### src/rtl/poly_tx_filter.sv
// Polyphase interpolating pulse-shaping filter: one antipodal symbol per channel per baud
// in, OV_SAMP shaped samples per channel out, with run-time loadable shared coefficients.
module poly_tx_filter #(
  parameter int OV_SAMP    = 4,
  parameter int N_BAUD     = 6,
  parameter int N_CH       = 2,
  parameter int NB_COEFF   = 8,
  parameter int NBF_COEFF  = 7,
  parameter int NB_OUTPUT  = 8,
  parameter int NBF_OUTPUT = 7
) (
  input  logic                                      clk,
  input  logic                                      i_rst_n,
  input  logic                                      i_enb,
  input  logic                                      i_valid,
  output logic                                      o_ready,
  input  logic [N_CH-1:0]                           i_symbol,
  input  logic                                      i_coef_we,
  input  logic [$clog2(OV_SAMP*N_BAUD)-1:0]         i_coef_addr,
  input  logic [NB_COEFF-1:0]                       i_coef_data,
  output logic [N_CH*NB_OUTPUT-1:0]                 o_data,
  output logic                                      o_valid,
  output logic                                      o_underrun
);

  localparam int N_TAP  = OV_SAMP * N_BAUD;
  localparam int ADDR_W = $clog2(N_TAP);
  localparam int P_W    = $clog2(OV_SAMP);
  localparam int FILL_W = $clog2(N_BAUD + 1);
  localparam int NB_SUM = NB_COEFF + $clog2(N_BAUD) + 1;
  localparam int SHIFT  = NBF_COEFF - NBF_OUTPUT;

  localparam logic [P_W-1:0]           P_LAST   = P_W'(OV_SAMP - 1);
  localparam logic [FILL_W-1:0]        FILL_MAX = FILL_W'(N_BAUD);
  localparam logic signed [NB_SUM-1:0] SAT_MAX  = NB_SUM'((2 ** (NB_OUTPUT - 1)) - 1);
  localparam logic signed [NB_SUM-1:0] SAT_MIN  = NB_SUM'(-(2 ** (NB_OUTPUT - 1)));

  typedef enum logic {IDLE, RUN} state_t;

  state_t                        state_q, state_d;
  logic [P_W-1:0]                p_q, p_d;
  logic [FILL_W-1:0]             fill_q, fill_d;
  logic [N_BAUD-1:0]             hist_q [N_CH];
  logic [N_BAUD-1:0]             hist_d [N_CH];
  logic signed [NB_COEFF-1:0]    coef_q [N_TAP];
  logic signed [NB_COEFF-1:0]    coef_d [N_TAP];
  logic [N_CH*NB_OUTPUT-1:0]     data_q, data_d;
  logic                          valid_q, valid_d;
  logic                          underrun_q, underrun_d;

  logic                          accept;
  logic [N_CH*NB_OUTPUT-1:0]     sat_out;
  logic signed [NB_SUM-1:0]      acc, term, shifted;
  logic [ADDR_W-1:0]             idx;

  assign o_ready    = (state_q == IDLE) | ((state_q == RUN) & (p_q == P_LAST));
  assign accept     = i_valid & o_ready & i_enb;
  assign o_data     = data_q;
  assign o_valid    = valid_q;
  assign o_underrun = underrun_q;

  // Phase p of the current baud uses taps h[k*OV_SAMP+p]; taps beyond the fill count are masked.
  always_comb begin
    sat_out = '0;
    acc     = '0;
    term    = '0;
    shifted = '0;
    idx     = '0;
    for (int c = 0; c < N_CH; c++) begin
      acc = '0;
      for (int k = 0; k < N_BAUD; k++) begin
        idx  = ADDR_W'(k * OV_SAMP) + ADDR_W'(p_q);
        term = NB_SUM'(coef_q[idx]);
        if (FILL_W'(k) < fill_q) begin
          acc = hist_q[c][k] ? (acc - term) : (acc + term);
        end
      end
      shifted = acc >>> SHIFT;
      if (shifted > SAT_MAX) begin
        sat_out[c*NB_OUTPUT +: NB_OUTPUT] = SAT_MAX[NB_OUTPUT-1:0];
      end else if (shifted < SAT_MIN) begin
        sat_out[c*NB_OUTPUT +: NB_OUTPUT] = SAT_MIN[NB_OUTPUT-1:0];
      end else begin
        sat_out[c*NB_OUTPUT +: NB_OUTPUT] = shifted[NB_OUTPUT-1:0];
      end
    end
  end

  always_comb begin
    state_d    = state_q;
    p_d        = p_q;
    fill_d     = fill_q;
    hist_d     = hist_q;
    coef_d     = coef_q;
    data_d     = data_q;
    valid_d    = 1'b0;
    underrun_d = underrun_q;

    if (i_coef_we && (int'(i_coef_addr) < N_TAP)) begin
      coef_d[i_coef_addr] = i_coef_data;
    end

    if (i_enb) begin
      if (state_q == RUN) begin
        data_d  = sat_out;
        valid_d = 1'b1;
        if (p_q != P_LAST) begin
          p_d = p_q + 1'b1;
        end else if (!accept) begin
          state_d    = IDLE;
          underrun_d = 1'b1;
        end
      end
      if (accept) begin
        for (int c = 0; c < N_CH; c++) begin
          hist_d[c] = {hist_q[c][N_BAUD-2:0], i_symbol[c]};
        end
        fill_d  = (fill_q == FILL_MAX) ? fill_q : fill_q + 1'b1;
        p_d     = '0;
        state_d = RUN;
      end
    end
  end

  always_ff @(posedge clk or negedge i_rst_n) begin
    if (!i_rst_n) begin
      state_q    <= IDLE;
      p_q        <= '0;
      fill_q     <= '0;
      hist_q     <= '{default: '0};
      coef_q     <= '{default: '0};
      data_q     <= '0;
      valid_q    <= 1'b0;
      underrun_q <= 1'b0;
    end else begin
      state_q    <= state_d;
      p_q        <= p_d;
      fill_q     <= fill_d;
      hist_q     <= hist_d;
      coef_q     <= coef_d;
      data_q     <= data_d;
      valid_q    <= valid_d;
      underrun_q <= underrun_d;
    end
  end

endmodule

### config.mk
export PLATFORM = ihp-sg13g2
export DESIGN_NAME = poly_tx_filter
export DESIGN_NICKNAME = d
export VERILOG_FILES = /design/src/rtl/poly_tx_filter.sv
export SDC_FILE = /design/constraint.sdc
export NUM_CORES = 1
export LEC_CHECK = 0
export BUFFER_PORTS_ARGS = -buffer_cell sg13g2_buf_1
export CAP_MARGIN = 30
export CORE_MARGIN = 35
export CORE_UTILIZATION = 40
export CTS_BUF_LIST = sg13g2_buf_8
export CTS_CLUSTER_DIAMETER = 80
export DETAILED_ROUTE_END_ITERATION = 8
export PLACE_DENSITY = 0.59
export SYNTH_ARGS = -nofsm -noshare
export SYNTH_HDL_FRONTEND = slang
export SYNTH_SLANG_ARGS = --single-unit
### constraint.sdc
create_clock -name clk -period 12.4 [get_ports clk]
set_input_delay 2.48 -clock clk [delete_from_list [all_inputs] [get_ports clk]]
set_output_delay 2.48 -clock clk [all_outputs]
set_load 0.01 [all_outputs]
==> implementation parameters <==
Parameter                              Value

Global route
  Overall Global Routing Usage    6.70%
  Largest net degree at the start of global routing    9
  First-pass GRT wire length    108000 um
  Initial antenna violation count    1
  Number of global-route vias before repair    15836
  Overflow after GRT    0

Clocking
  Clock edge transition at the registers on the reported setup and hold paths    0.03 ns
  Setup repair bufs after CTS    0
  Hold-fix buffers, CTS    0
  Max Buffers Root-to-Sink    3
  Number of buffers inserted during clock tree synthesis    40
  Clock Tree Root    sg13g2_buf_8
  Post-CTS Resized    0
  Clock latency at the later pin of the worst-skew pair    0.29 ns
  Level count of the clock H-tree    3
  TritonCTS clock tree    built
  Total clock sinks    228

Setup path
  Critical R2R Launch    p_q[0]
  Endpoint of the most critical register-to-register path    o_data[10]
  R2R setup slack    6.31 ns
  Maximum fanout encountered on the critical timing path    8
  Arrival time of data at the critical path endpoint    6.23 ns
  Worst Reg2Reg Path Length in Cells    27
  Critical path's largest stage delay    0.44 ns
  Sort of element at the start of the critical path    flop
  Crit path required time    12.55 ns
  Slowest library cell on the worst path    sg13g2_a221oi_1
  Kind of end point of the critical path    flop
  Type of the setup path with the least slack    flop to flop

Drt
  Initial detailed-routing violation count    990
  Average wire per cell in the routed design    31.7 um
  # DRC    0
  Via total after detailed routing    15904
  Post-Route WL    70000 um
  Number of nets with antenna violations after detailed routing    0
  Routed via count divided by cell count    7.20
  Number of detailed-routing iterations run before antenna repair    5

STA
  Max-slew violation total from the final report    0
  Max-slew headroom at the worst pin    53.6%
  Pins over their fanout limit    0
  Final setup fails    0
  Sum of negative setup slack    0 ns
  Peak Freq    164 MHz
  Final clock skew    0.00828 ns
  Min cycle time layout    6.09 ns
  Least-Margin Pin Slew    1.16 ns
  Setup repair after global routing missed its margin    no
  Share of the clock period used by the worst path after layout    49.1%
  Hold violation total from the final report    0

Place
  Count of buffers from port buffering    38
  Sum of net half-perimeters after detailed placement    56100 um
  Routability cong.    0.493

Finish
  Nets    2224
  Total area of multi-input combinational cells    0.0206 mm2
  Diode insertion count for antenna repair    0
  Filler instances    5283
  Sequential cell area in the final layout    0.0112 mm2
  Area growth from synthesis to layout    -1.02%
  Fraction of final layout cells sized beyond drive strength 1    3.58%

Synth
  Number of distinct library cells after synthesis    40
  Most used DFF post-synth    sg13g2_dfrbpq_1
  Synth warnings    1
  Part of the Yosys area used for sequential elements    32.1%
  Cell Area, Synth    0.0348 mm2
  Top post-synthesis cells by count    sg13g2_mux2_1, sg13g2_dfrbpq_1, sg13g2_nor2_1
  Total of flip-flops plus latches after synthesis    228
  Synthesized net count    2288
  Cell with the most instances after synthesis    sg13g2_mux2_1
  Cell count after synthesis    2268
  Main area contributors after synthesis    sg13g2_dfrbpq_1, sg13g2_mux2_1, sg13g2_mux4_1
  Avg Inst Size Synth    15.3 um2
  Cell type contributing the most total cell area after synthesis    sg13g2_dfrbpq_1
  Area share of the largest cell type after synthesis    32.1%

Floorplanning
  Core Box Area    0.0858 mm2
  Die Height    365 um
  Tapcell Cnt    0
  Initial Utilization    40.5%
  DIE AREA    0.133 mm2
  Io pins    39
  Horizontal extent of the die    365 um
  Standard-cell row count    77

Outcome
  Status    finished clean

Hold path
  Worst Min Path Start    o_data[15]
  Class of the tightest hold or removal check    flop to flop
  Min-Delay Path Depth    2
  Worst hold endpoint    o_data[15]

Job
  Max Cap Violations    0
==> sequential cells by signal (all words and copies together), names as in the netlist <==
| register | cells |
|---|---|
| coef_q | 192 |
| fill_q | 3 |
| hist_q | 12 |
| o_data | 16 |
| o_underrun | 1 |
| o_valid | 1 |
| p_q | 2 |
| state_q | 1 |
==> routing by layer <==
metal	track usage [%]	wire length (um)
Metal4	0.192	2440
Metal2	16.4	36700
Metal5	0	42
Metal3	10.8	30900
==> how the worst max path moves through the flow <==
stage | from | end | slack (ns) | depth (start not counted)
global placement | p_q[0] | o_data[10] | 6.63 | 26
detailed placement | p_q[0] | o_data[11] | 6.40 | 27
finish | p_q[0] | o_data[10] | 6.31 | 27
CTS | p_q[0] | o_data[10] | 6.39 | 27
global route | p_q[0] | o_data[9] | 5.74 | 27
floorplan | p_q[0] | o_data[0] | 8.05 | 36
==> area by class of cell <==
class | count | area share [%]
Clock buffer | 41 | 2.81
Clock inverter | 5 | 0.190
Inverter | 51 | 0.812
Multi-Input combinational cell | 1703 | 59.9
Sequential cell | 228 | 32.5
Timing Repair Buffer | 180 | 3.80
==> stage by stage <==
step | cell area [um2] | setup slack [ns] | std cells | hold slack (ns) | util, %
global route | 34400 | 5.74 | 2208 | 0.316 | 40.1
floorplan | 34800 | 8.05 | 2268 | 0.288 | -
finish | 34400 | 6.31 | 2208 | 0.281 | 40.1
detailed placement | 33400 | 6.40 | 2162 | 0.275 | 38.9
global placement | 33400 | 6.63 | 2162 | 0.271 | 38.9
CTS | 34400 | 6.39 | 2208 | 0.284 | 40.1
==> critical path, delay by kind of cell (launching register included) <==
family          cells  cell delay (ns)
simple gates       12             1.99
compound gates      8             1.78
buf+inv             3             0.97
mux                 2             0.53
xor+xnor            2             0.38
flops               1             0.28
==> kinds of logic after synthesis <==
family                 Yosys count  share of synthesized area, %
AND/OR/NAND/NOR                861                          22.7
AO/OA/AOI/OAI                  374                          11.2
buffers and inverters          337                          8.55
multiplexers                   289                          18.0
flip-flops                     228                          32.1
XOR/XNOR                       179                          7.47
==> layout by cell type, fill, tap and decap left out, drive strengths merged, types with 21 or more instances in the layout <==
| cell type | netlist | routed |
|---|---|---|
| or2 | 40 | 40 |
| and3 | 26 | 26 |
| a21oi | 125 | 125 |
| nand2 | 146 | 146 |
| nor4 | 43 | 43 |
| inv | 51 | 56 |
| nand4 | 32 | 32 |
| xnor2 | 110 | 110 |
| and2 | 65 | 65 |
| a21o | 54 | 54 |
| xor2 | 69 | 69 |
| mux4 | 50 | 50 |
| a22oi | 39 | 39 |
| nor3 | 77 | 77 |
| or3 | 27 | 27 |
| o21ai | 123 | 123 |
| nor2b | 42 | 42 |
| and4 | 21 | 21 |
| nand3 | 72 | 72 |
| dfrbpq | 228 | 228 |
| mux2 | 239 | 239 |
| nand2b | 34 | 34 |
| a221oi | 33 | 33 |
| buf | 286 | 221 |
| nor2 | 205 | 205 |
| nand3b | 22 | 22 |
Power is left out: the tool's default activity adds up to more than one toggle a clock period on the data nets, which glitch-free logic cannot reach.
